<file path="config.mk">
export PLATFORM = ihp-sg13g2
export DESIGN_NAME = write_arbiter
export DESIGN_NICKNAME = d
export VERILOG_FILES = /design/src/rtl/write_arbiter_pkg.sv /design/src/rtl/rr_picker.sv /design/src/rtl/write_arbiter.sv
export SDC_FILE = /design/constraint.sdc
export NUM_CORES = 1
export LEC_CHECK = 0
export ABC_AREA = 1
export BUFFER_PORTS_ARGS = -buffer_cell sg13g2_buf_1
export CAP_MARGIN = 20
export CORE_MARGIN = 20
export CORE_UTILIZATION = 45
export CTS_BUF_LIST = sg13g2_buf_8
export DETAILED_ROUTE_END_ITERATION = 10
export PLACE_DENSITY = 0.76
export RECOVER_POWER = 25
export REMOVE_ABC_BUFFERS = 1
export SETUP_SLACK_MARGIN = 0.4
export SYNTH_ARGS = -nofsm -noshare
export SYNTH_HDL_FRONTEND = slang
export SYNTH_SLANG_ARGS = --single-unit
</file>
<file path="constraint.sdc">
create_clock -name clk -period 4.15 [get_ports clk]
set_clock_uncertainty 0.15 [all_clocks]
set_input_delay 0.2075 -clock clk [delete_from_list [all_inputs] [get_ports clk]]
set_output_delay 0.2075 -clock clk [all_outputs]
set_load 0.01 [all_outputs]
</file>
<file path="src/rtl/write_arbiter_pkg.sv">
// Shared types and helpers for the write arbiter and its round-robin picker.
package write_arbiter_pkg;

    // Arbiter control states: nothing held, word on offer, budget spent.
    typedef enum logic [1:0] {
        IDLE = 2'd0,
        HOLD = 2'd1,
        DONE = 2'd2
    } arb_state_t;

    // Width of a requester index; a single requester still needs one bit.
    function automatic int idx_width(input int n);
        return (n > 1) ? $clog2(n) : 1;
    endfunction

endpackage

</file>
<file path="src/rtl/rr_picker.sv">
// Combinational round-robin picker: first requester at or after ptr, wrapping.
module rr_picker
    import write_arbiter_pkg::*;
#(
    parameter int N  = 4,
    parameter int SW = idx_width(N)
) (
    input  logic [N-1:0]  req,
    input  logic [SW-1:0] ptr,
    output logic          any,
    output logic [SW-1:0] idx,
    output logic [N-1:0]  sel
);

    // One extra bit so ptr + k (at most 2N-2) never overflows before the wrap.
    localparam logic [SW:0] NW = (SW+1)'(N);

    logic [SW:0] pos;

    // Walk requesters in the order ptr, ptr+1, ... N-1, 0, ...; first hit wins.
    always_comb begin
        any = 1'b0;
        idx = '0;
        sel = '0;
        pos = '0;
        for (int k = 0; k < N; k++) begin
            pos = {1'b0, ptr} + (SW+1)'(k);
            if (pos >= NW) begin
                pos = pos - NW;
            end
            if (!any && req[pos[SW-1:0]]) begin
                any           = 1'b1;
                idx           = pos[SW-1:0];
                sel[pos[SW-1:0]] = 1'b1;
            end
        end
    end

endmodule

</file>
<file path="src/rtl/write_arbiter.sv">
// Round-robin write arbiter: funnels N requesters onto one valid/ready port
// and stops granting once MAX_GRANTS transfers have completed (0 = no limit).
//
// Handshake: out_valid/out_data/out_src stay stable while out_valid=1 and
// out_ready=0; a transfer completes on a clock edge where both are 1. On the
// requester side, ack[i] is a one-cycle pulse meaning "your word was captured
// on this edge"; the requester then drops req[i] or presents its next word.
module write_arbiter
    import write_arbiter_pkg::*;
#(
    parameter int          N          = 4,
    parameter int          WIDTH      = 32,
    parameter int unsigned MAX_GRANTS = 0,
    localparam int         SW         = idx_width(N)
) (
    input  logic               clk,
    input  logic               rst,
    input  logic [N-1:0]       req,
    input  logic [N*WIDTH-1:0] data,
    output logic [N-1:0]       ack,
    output logic               out_valid,
    input  logic               out_ready,
    output logic [WIDTH-1:0]   out_data,
    output logic [SW-1:0]      out_src,
    output logic               done,
    output logic [31:0]        grant_count,
    output arb_state_t         dbg_state
);

    localparam logic [SW-1:0] LAST_IDX = SW'(N - 1);
    localparam logic [31:0]   CNT_MAX  = '1;
    localparam logic [31:0]   BUDGET   = MAX_GRANTS;

    arb_state_t       state;
    arb_state_t       state_next;
    logic [SW-1:0]    ptr;
    logic [SW-1:0]    ptr_after;
    logic [SW-1:0]    pick_ptr;
    logic [SW-1:0]    pick_idx;
    logic [N-1:0]     pick_sel;
    logic             pick_any;
    logic [WIDTH-1:0] pick_word;
    logic             handshake;
    logic             budget_hit;
    logic             capture;
    logic [31:0]      cnt_next;

    assign handshake  = (state == HOLD) && out_ready;
    assign cnt_next   = (grant_count == CNT_MAX) ? grant_count : grant_count + 32'd1;
    assign budget_hit = (BUDGET != 32'd0) && (cnt_next == BUDGET);
    assign ptr_after  = (out_src == LAST_IDX) ? '0 : out_src + SW'(1);
    // In HOLD the only pick that matters is the back-to-back one after a
    // completed transfer, which must already see the advanced pointer.
    assign pick_ptr   = (state == HOLD) ? ptr_after : ptr;

    rr_picker #(
        .N  (N),
        .SW (SW)
    ) u_picker (
        .req (req),
        .ptr (pick_ptr),
        .any (pick_any),
        .idx (pick_idx),
        .sel (pick_sel)
    );

    // Select the picked requester's word using the one-hot grant.
    always_comb begin
        pick_word = '0;
        for (int i = 0; i < N; i++) begin
            if (pick_sel[i]) begin
                pick_word = data[i*WIDTH +: WIDTH];
            end
        end
    end

    // State register.
    always_ff @(posedge clk or posedge rst) begin
        if (rst) begin
            state <= IDLE;
        end else begin
            state <= state_next;
        end
    end

    // Next-state and capture decision.
    always_comb begin
        state_next = state;
        capture    = 1'b0;
        case (state)
            IDLE: begin
                if (pick_any) begin
                    state_next = HOLD;
                    capture    = 1'b1;
                end
            end
            HOLD: begin
                if (handshake) begin
                    if (budget_hit) begin
                        state_next = DONE;
                    end else if (pick_any) begin
                        state_next = HOLD;
                        capture    = 1'b1;
                    end else begin
                        state_next = IDLE;
                    end
                end
            end
            DONE: begin
                state_next = DONE;
            end
            default: begin
                state_next = IDLE;
            end
        endcase
    end

    // State-derived outputs.
    always_comb begin
        out_valid = (state == HOLD);
        done      = (state == DONE);
        dbg_state = state;
    end

    // Captured word, ack pulse, pointer and transfer counter.
    always_ff @(posedge clk or posedge rst) begin
        if (rst) begin
            out_data    <= '0;
            out_src     <= '0;
            ack         <= '0;
            ptr         <= '0;
            grant_count <= '0;
        end else begin
            ack <= capture ? pick_sel : '0;
            if (capture) begin
                out_data <= pick_word;
                out_src  <= pick_idx;
            end
            if (handshake) begin
                grant_count <= cnt_next;
                ptr         <= ptr_after;
            end
        end
    end

endmodule

</file>
==> reports/metrics.csv, run 1 <==
metric,value,unit
Syn Inst Count,539,
worst reg2reg path depth,20,
share of cells above drive strength 1,0.0367,
gpl congestion,0.671,
Register-to-Register Setup Slack,0.86,ns
via count of the first global-routing pass,4639,
row cnt,34,
Mean Syn Cell Area,14.4,µm²
"leading cell type in the layout, fill and taps excluded",buf_1,
mapped cell area,0.00778,mm²
Tcrit/Tclk final,0.793,
leakage power figure,484,nW
Synth area leaders,"dfrbpq_1 (47%), nand2_1 (10%), a22oi_1 (5.4%), a221oi_1 (5.4%), a21oi_1 (5.1%)",
Final Power,3.53,mW
HP Class,input pin to flop,
CP required,4.11,ns
fin. max-slew vios,0,
Hold EP,out_data[3]$_DFFE_PP0P_,
Sink Count,74,
min cycle time layout,3.29,ns
Worst Tran Pin Value,0.316,ns
drt first pass iters,5,
gr ovfl total,0,
Die H,171,µm
core box area,0.0168,mm²
number of fill cells,939,
"FF+latch count, synth",74,
I/O pin count,209,
Metal4 wire length,727,µm
Die X,171,µm
final WL,19.9,mm
Yosys top cell by area,dfrbpq_1,
Layout area overhead,26.2,%
Reg-to-Reg Start,grant_count[0]$_DFFE_PP0P_,
antenna cells,0,
DRC Markers,0,
GRT Overall Usage,0.0926,
Layout Nets,922,
Vias/cell,5.72,
max-fanout violation count,1,
max-cap viol count,0,
Num CTS Buffers,17,
PostCTS Resize Cnt,0,
clock root cell,buf_8,
antenna violations before repair,0,
Final Hold Vio Count,0,
Register Area,0.00363,mm²
failing checks,fanout limit,
most frequent cells in the layout,"buf_1 (255), nand2_1 (109), inv_1 (79), dfrbpq_1 (74), a21oi_1 (44)",
Layout Cells excl Fill,791,
Worst VDD drop,6.30,mV
clk buf depth,2,
Critical Path Source Type,flop,
Ys Warns,1,
Placed Cells incl. Taps,766,
RSZ-0062 raised after global routing,false,
WHS,0.0415,ns
Crit. End Element,flop,
Initial Util,0.462,
Clock Pin Slew Worst Setup and Hold Paths,0.03,ns
register area share after synthesis,0.466,
top-area cell type share of the netlist area,0.466,
Well Taps,0,
status,finished with violations,
H-tree depth,4,
Hold Path Depth,3,
CP Class,flop to flop,
"Setup violations, final",0,
Routed wire per std cell,25.2,µm
Most used DFF post-synth,dfrbpq_1,
vias,4522,
Rel. slew slack,0.874,
DRC marker count from the first detailed-route iteration,257,
largest net degree at the start of global routing,17,
footprint of the multi-input gates,0.00349,mm²
Antenna Nets Post-Route,0,
die area,0.0294,mm²
Metal2 wire length,8.90,mm
WP data arrival,3.25,ns
Worst-Skew Late Latency,0.23,ns
IO Port Bufs,208,
first-pass GRT wire length,30.4,mm
Metal3 WL post-DR,10.3,mm
TritonCTS clock tree,done,
Yosys cell types,26,
worst-path fanout max,8,
TNS Setup,0,ns
post-DP HPWL,16.8,mm
Hold Crit Start,data[3],
Fmax achieved,0.304,GHz
Pwr per Cell Area,359,mW/mm²
reg2reg end,grant_count[8]$_DFFE_PP0P_,
-- kinds of logic after synthesis --
family | count (synthesis) | share of synthesized area
XOR/XNOR | 24 | 0.0448
AND/OR/NAND/NOR | 211 | 0.222
flip-flops | 74 | 0.466
AO/OA/AOI/OAI | 129 | 0.182
buffers and inverters | 101 | 0.0854
-- layer usage --
metal | up-vias | part of all wire | global-route usage
Metal5 | - | 0.00070 | 0
Metal2 | 2027 | 0.45 | 0.203
Metal3 | 133 | 0.52 | 0.167
Metal4 | 2 | 0.037 | 0.00392
Metal1 | 2360 | - | -
-- final cells by class --
class / count / share of cell area
Clock inverter: 6 / 0.00333
Sequential cell: 74 / 0.369
Multi-Input combinational cell: 364 / 0.355
Clock buffer: 17 / 0.0408
Timing Repair Buffer: 256 / 0.190
Inverter: 74 / 0.0412
-- flip-flops by register name, summed over array words and instances, names as in the netlist --
name and flops:
ack 4, out_src 2, grant_count 32, ptr 2
dbg_state 2, out_data 32
-- Yosys cell counts (5+ instances only) --
master,n
xor2_1,10
a22oi_1,39
a221oi_1,29
nor3_2,6
nand3_1,11
nand4_1,5
inv_1,73
dfrbpq_1,74
a21o_1,5
a21oi_1,44
nor2b_1,33
o21ai_1,12
nor2_1,36
nand2_1,109
buf_1,19
xnor2_1,14
-- worst max-delay path: stages, from the launching register on --
cell and delay (ns):
dfrbpq_1 0.23, nand2_2 0.10, nor3_2 0.18, nand4_1 0.30, nor3_2 0.18, nand4_1 0.29, nor3_1 0.13, nand3_1 0.13
nor2b_1 0.08, nand2_1 0.08, nor2_1 0.07, nand3_1 0.11, nor2b_1 0.10, nand4_1 0.16, nor2_1 0.09, nand3_1 0.13
o21ai_1 0.14, buf_1 0.19, buf_1 0.21, nand2_1 0.10, nand2_1 0.04
-- how the worst max path moves through the flow --
stage | start | endpoint | depth (start not counted)
6_report | grant_count[0]$_DFFE_PP0P_ | grant_count[8]$_DFFE_PP0P_ | 20
5_1_grt | grant_count[0]$_DFFE_PP0P_ | grant_count[20]$_DFFE_PP0P_ | 20
4_1_cts | grant_count[0]$_DFFE_PP0P_ | grant_count[8]$_DFFE_PP0P_ | 20
3_5_place_dp | grant_count[0]$_DFFE_PP0P_ | grant_count[18]$_DFFE_PP0P_ | 20
3_3_place_gp | grant_count[0]$_DFFE_PP0P_ | grant_count[21]$_DFFE_PP0P_ | 20
2_1_floorplan | grant_count[0]$_DFFE_PP0P_ | grant_count[30]$_DFFE_PP0P_ | 18
-- where the power goes --
part           switching [mW]  total [mW]  internal (mW)
clock                   0.186       0.488          0.302
combinational            1.08        1.66          0.579
sequential             0.0756        1.38           1.30
-- metrics by stage --
| stage | worst slack (ns) | util | instance area [µm²] |
|---|---|---|---|
| after floorplan | 0.986 | - | 7520 |
| after global placement | 0.923 | 0.556 | 9360 |
| after detailed placement | 0.771 | 0.556 | 9360 |
| after CTS | 0.740 | 0.583 | 9810 |
| after global routing | 0.496 | 0.583 | 9820 |
| final | 0.859 | 0.583 | 9820 |
-- timing repair --
item | 4_1_cts | 5_1_grt
hold buffers | 1 | 0
endpoints found under the setup margin | 0 | 16
setup buffers | 0 | 1
endpoints found under the hold margin | 1 | 0
Note: power is estimated with default switching activity, not from simulation.
==> run 2: changes to the inputs <==
- clock period: 4.15 -> 3.5 ns (I/O delays scaled with it)
==> reports/metrics.csv, run 2 (synthesis gave the netlist of run 1 again) <==
metric,value,unit,change
status,finished with violations,,
failing checks,fanout limit,,
Initial Util,0.462,,unchanged
Register-to-Register Setup Slack,0.56,ns,-0.30 ns
CP required,3.45,ns,-0.66 ns
Sink Count,74,,unchanged
Reg-to-Reg Start,grant_count[0]$_DFFE_PP0P_,,
dpl ws,0.304,ns,-0.467 ns
Worst VDD drop,6.36,mV,+1.0%
Antenna Nets Post-Route,0,,unchanged
die area,0.0294,mm²,unchanged
row cnt,34,,unchanged
post-route cell area,0.0101,mm²,+2.7%
Die X,171,µm,unchanged
Critical path origin,grant_count[0]$_DFFE_PP0P_,,
Metal4 wire length,826,µm,+14%
RSZ-0062 raised after global routing,true,,
antenna cells,0,,unchanged
gpl congestion,0.682,,+1.7%
antenna violations before repair,0,,unchanged
most frequent cells in the layout,"buf_1 (277), nand2_1 (109), inv_1 (78), dfrbpq_1 (74), a21oi_1 (44)",,
Clock Pin Slew Worst Setup and Hold Paths,0.03,ns,about the same
Num CTS Buffers,17,,unchanged
final WL,20.7,mm,+4.0%
DRC marker count from the first detailed-route iteration,342,,+33%
Critical Path Stages,21,,+5.0%
DRC Markers,0,,unchanged
via count of the first global-routing pass,4614,,-0.54%
clock root cell,buf_8,,
drt first pass iters,4,,-1
Largest regs,"grant_count (32), out_data (32), ack (4)",,
clk buf depth,2,,unchanged
leakage power figure,472,nW,-2.4%
Placed Area,0.00938,mm²,+0.17%
max-cap viol count,0,,unchanged
HP Class,input pin to flop,,
Die H,171,µm,unchanged
worst-path fanout max,5,,-3
"leading cell type in the layout, fill and taps excluded",buf_1,,
Pwr per Cell Area,425,mW/mm²,+18%
share of cells above drive strength 1,0.0511,,+0.0144
Tcrit/Tclk final,0.840,,+0.0473
Crit. End Element,flop,,
Vias/cell,5.64,,-1.4%
Worst-Skew Late Latency,0.22,ns,about the same
Well Taps,0,,unchanged
Routed wire per std cell,25.2,µm,about the same
Layout area overhead,29.6,%,
TNS Setup,0,ns,unchanged
I/O pin count,209,,unchanged
WP data arrival,2.89,ns,-0.36 ns
Rel. slew slack,0.905,,+0.0308
IO Port Bufs,208,,unchanged
Fmax achieved,0.340,GHz,+12%
highest routed metal layer,Metal5,,
Final Hold Vio Count,0,,unchanged
largest net degree at the start of global routing,17,,unchanged
final setup margin,0.559,ns,-0.300 ns
min cycle time layout,2.94,ns,-0.350 ns
core box area,0.0168,mm²,unchanged
first-pass GRT wire length,30.7,mm,+1.2%
post-DP HPWL,17.0,mm,+0.96%
cell family with most CP delay,simple AND/OR/NAND/NOR gates,,
TritonCTS clock tree,done,,
GRT Overall Usage,0.0934,,+0.000786
Hold Path Depth,3,,unchanged
vias,4635,,+2.5%
Layout Nets,953,,+3.4%
Crit-path slowest cell,dfrbpq_1,,
Worst Tran Pin Value,0.238,ns,-0.0773 ns
Metal3 WL post-DR,10.1,mm,-1.5%
"Setup violations, final",0,,unchanged
H-tree depth,4,,unchanged
Critical Path Source Type,flop,,
Buf/Inv on CP,3,,+1
max-fanout violation count,1,,unchanged
CP endpoint,grant_count[5]$_DFFE_PP0P_,,
worst reg2reg path depth,21,,+5.0%
reg2reg end,grant_count[5]$_DFFE_PP0P_,,
fin. max-slew vios,0,,unchanged
crit-path cells,nand2_2 > nor3_2 > nand4_1 > nor3_2 > nand4_1 > buf_1 > nor3_2 > nand3_1 > nor2b_1 > nand2_1 > nor2_1 > nand3_1 > nor2b_1 > nand4_1 > nor2_1 > nand3_1 > o21ai_1 > buf_4 > buf_1 > nand2_1 > nand2_1,,
gr ovfl total,0,,unchanged
CP Class,flop to flop,,
Metal2 wire length,9.69,mm,+8.8%
"slowest stage delay, CP",0.23,ns,-0.07 ns
-- run 2: repair_timing --
action / in CTS / in global routing
hold endpoints to repair: 1 / 0
resized for setup: 0 / 12
endpoints found under the setup margin: 16 / 60
hold buffers: 1 / 0
setup buffers: 2 / 28
pin swaps: 2 / 12
-- run 2: through the flow --
step | total power [mW] | instances | hold WS (ns) | util
after CTS | 4.20 | 794 | 0.00570 | 0.584
after global routing | 4.60 | 822 | 0.00994 | 0.599
after detailed placement | 3.61 | 768 | 0.138 | 0.557
after global placement | 3.54 | 768 | 0.133 | 0.557
final | 4.29 | 822 | 0.0191 | 0.599
after floorplan | 2.88 | 512 | 0.107 | -
-- run 2: area by class of cell --
class	count	area [µm²]
clock buffers	17	401
clock inverters	6	32.7
fillers	920	6760
inverters	74	406
multi-input cells	364	3500
flip-flops and latches	74	3630
repair buffers	287	2110
-- run 2: layer usage --
metal	global-route usage	up-vias
Metal3	0.164	144
Metal2	0.211	2061
Metal1	-	2422
Metal4	0.00361	8
Metal5	0	-
-- run 2: worst min-delay path by stage --
stage                                  start                       end  slack (ns)
floorplan                          out_ready  dbg_state[0]$_DFFE_PP0P_        0.11
global placement    out_data[11]$_DFFE_PP0P_  out_data[11]$_DFFE_PP0P_        0.13
detailed placement  out_data[12]$_DFFE_PP0P_  out_data[12]$_DFFE_PP0P_        0.14
CTS                                  data[3]   out_data[3]$_DFFE_PP0P_       0.006
global route                       data[119]  out_data[23]$_DFFE_PP0P_        0.01
finish                              data[89]  out_data[25]$_DFFE_PP0P_        0.02
-- run 2: worst reg2reg max path, stage by stage, from the launching register on --
cell and delay, ns:
dfrbpq_1 0.23, nand2_2 0.10, nor3_2 0.16, nand4_1 0.18
nor3_2 0.16, nand4_1 0.16, buf_1 0.11, nor3_2 0.07
nand3_1 0.13, nor2b_1 0.08, nand2_1 0.09, nor2_1 0.07
nand3_1 0.09, nor2b_1 0.09, nand4_1 0.13, nor2_1 0.08
nand3_1 0.16, o21ai_1 0.20, buf_4 0.16, buf_1 0.12
nand2_1 0.08, nand2_1 0.06
-- run 2: power by group --
group | switching (mW) | total (mW) | internal (mW)
Combinational | 1.32 | 2.07 | 0.758
Clock | 0.221 | 0.579 | 0.358
Sequential | 0.0907 | 1.63 | 1.54
==> run 3: changes to the inputs <==
- clock period: 3.5 -> 2.89 ns (I/O delays scaled with it)
==> reports/metrics.csv, run 3 (synthesis gave the netlist of run 1 again) <==
metric,value,unit,change
failing checks,fanout limit,,
vias,5545,,+20%
WP data arrival,2.75,ns,-0.14 ns
Worst-Skew Late Latency,0.22,ns,about the same
DRC Markers,0,,unchanged
Crit. End Element,flop,,
Critical Path Source Type,flop,,
core box area,0.0168,mm²,unchanged
Layout area overhead,48.9,%,
Fmax achieved,0.358,GHz,+5.3%
clk buf depth,2,,unchanged
status,finished with violations,,
clock root cell,buf_8,,
WHS,0.0194,ns,+0.000282 ns
CP endpoint,grant_count[16]$_DFFE_PP0P_,,
Die H,171,µm,unchanged
Final Power,5.74,mW,+34%
die area,0.0294,mm²,unchanged
antenna violations before repair,0,,unchanged
worst-path fanout max,2,,-3
RSZ-0062 raised after global routing,true,,
combinational power share,0.531,,+0.047
Metal4 wire length,2.13,mm,+160%
Largest regs,"grant_count (32), out_data (32), ack (4)",,
leakage power figure,414,nW,-12%
H-tree depth,4,,unchanged
most frequent cells in the layout,"buf_1 (338), nand2_1 (106), inv_1 (72), dfrbpq_1 (69), dlygate4sd3_1 (42)",,
CP required,2.85,ns,-0.60 ns
Die X,171,µm,unchanged
TNS Setup,0,ns,unchanged
Register-to-Register Setup Slack,0.1,ns,-0.46 ns
Buf/Inv on CP,18,,+15
Worst Tran Pin Value,0.251,ns,+0.0125 ns
NetSw,2.19,mW,+34%
Int Power,3.55,mW,+34%
Clock Pin Slew Worst Setup and Hold Paths,0.03,ns,about the same
Critical Path Stages,28,,+33%
CP Class,flop to flop,,
antenna cells,0,,unchanged
Initial Util,0.462,,unchanged
Crit-path slowest cell,dfrbpq_2,,
GRT Overall Usage,0.108,,+0.0144
Critical path origin,grant_count[1]$_DFFE_PP0P_,,
worst reg2reg path depth,28,,+33%
Clk pwr share,0.123,,-0.012
Seq pwr share,0.345,,-0.036
Sw Share,0.381,,+0.00109
post-DP HPWL,17.1,mm,+0.89%
Metal2 wire length,11.2,mm,+16%
first-pass GRT wire length,35.2,mm,+15%
largest net degree at the start of global routing,17,,unchanged
Pwr per Cell Area,496,mW/mm²,+17%
IO Port Bufs,208,,unchanged
Layout Cells excl Fill,944,,+15%
row cnt,34,,unchanged
fin. max-slew vios,0,,unchanged
Well Taps,0,,unchanged
Num CTS Buffers,17,,unchanged
max-fanout violation count,1,,unchanged
Layout Nets,1075,,+13%
"slowest stage delay, CP",0.19,ns,-0.04 ns
"leading cell type in the layout, fill and taps excluded",buf_1,,
Worst VDD drop,9.11,mV,+43%
Final Hold Vio Count,0,,unchanged
Tcrit/Tclk final,0.967,,+0.127
max-cap viol count,0,,unchanged
DRC marker count from the first detailed-route iteration,426,,+25%
Reg-to-Reg Start,grant_count[1]$_DFFE_PP0P_,,
HP Class,input pin to flop,,
cell family with most CP delay,buffers and inverters,,
"Setup violations, final",0,,unchanged
Critical Path Most Common Cell,buf_1,,
reg2reg end,grant_count[16]$_DFFE_PP0P_,,
final WL,24.5,mm,+18%
Placed Cells incl. Taps,789,,+2.7%
gpl congestion,0.671,,-1.6%
Routed wire per std cell,26.0,µm,+3.2%
highest routed metal layer,Metal5,,
drt first pass iters,4,,unchanged
Antenna Nets Post-Route,0,,unchanged
Vias/cell,5.87,,+4.2%
TritonCTS clock tree,done,,
Sink Count,74,,unchanged
share of cells above drive strength 1,0.0953,,+0.0442
via count of the first global-routing pass,5172,,+12%
gr ovfl total,0,,unchanged
I/O pin count,209,,unchanged
min cycle time layout,2.79,ns,-0.147 ns
Metal3 WL post-DR,11.1,mm,+9.7%
Rel. slew slack,0.900,,-0.00498
## run 3: cell count changes in the layout (fill, tap and decap cells not counted), moves of 6 or more
cell	before	now
buf_1	277	338
buf_2	8	15
buf_4	1	10
dlygate4sd3_1	1	42
inv_1	78	72
nor2_1	35	27
nor2_2	2	10
## run 3: timing repair
action,CTS,global route
setup buffers,48,42
hold endpoints to repair,27,0
hold buffers,42,0
gates resized for setup,28,38
pin swaps,11,21
endpoints found under the setup margin,65,64
## run 3: power by group through the flow
| stage | clock network (mW) | registers, mW | logic (mW) |
|---|---|---|---|
| after global routing | 0.760 | 2.00 | 3.33 |
| final | 0.709 | 1.98 | 3.05 |
| after CTS | 0.720 | 1.98 | 2.66 |
| after global placement | 0 | 1.98 | 2.42 |
| after detailed placement | 0 | 1.99 | 2.49 |
| after floorplan | 0 | 2.03 | 1.45 |
## run 3: metal layers
metal,up-vias,track usage
Metal1,2675,-
Metal2,2507,0.261
Metal3,355,0.174
Metal4,8,0.00768
Metal5,-,0
## run 3: cell type report
class | instances | area, µm²
sequential | 74 | 3630
fill | 788 | 5260
timing repair buffer | 409 | 3510
clock inverter | 6 | 32.7
inverter | 74 | 425
multi-input combinational | 364 | 3570
clock buffer | 17 | 401
## run 3: worst min path at each step
stage	depth (start not counted)	start	slack [ns]	to
after floorplan	1	out_ready	0.08	dbg_state[0]$_DFFE_PP0P_
after global placement	2	out_data[8]$_DFFE_PP0P_	0.13	out_data[8]$_DFFE_PP0P_
after detailed placement	2	out_data[10]$_DFFE_PP0P_	0.14	out_data[10]$_DFFE_PP0P_
after CTS	3	data[80]	0.001	out_data[16]$_DFFE_PP0P_
after global routing	3	data[99]	0.01	out_data[3]$_DFFE_PP0P_
final	3	data[99]	0.02	out_data[3]$_DFFE_PP0P_
## run 3: worst min-delay path: stages
cell	delay (ns)
buf_1	0.05
a221oi_1	0.07
a22oi_1	0.06
## run 3: metrics by stage
step                setup WS [ns]   util  area, µm²
floorplan                  -0.274      -       7520
global placement            0.157  0.567       9550
detailed placement         0.0604  0.567       9550
CTS                         0.398  0.660      11100
global route              -0.0861  0.688      11600
finish                     0.0955  0.688      11600
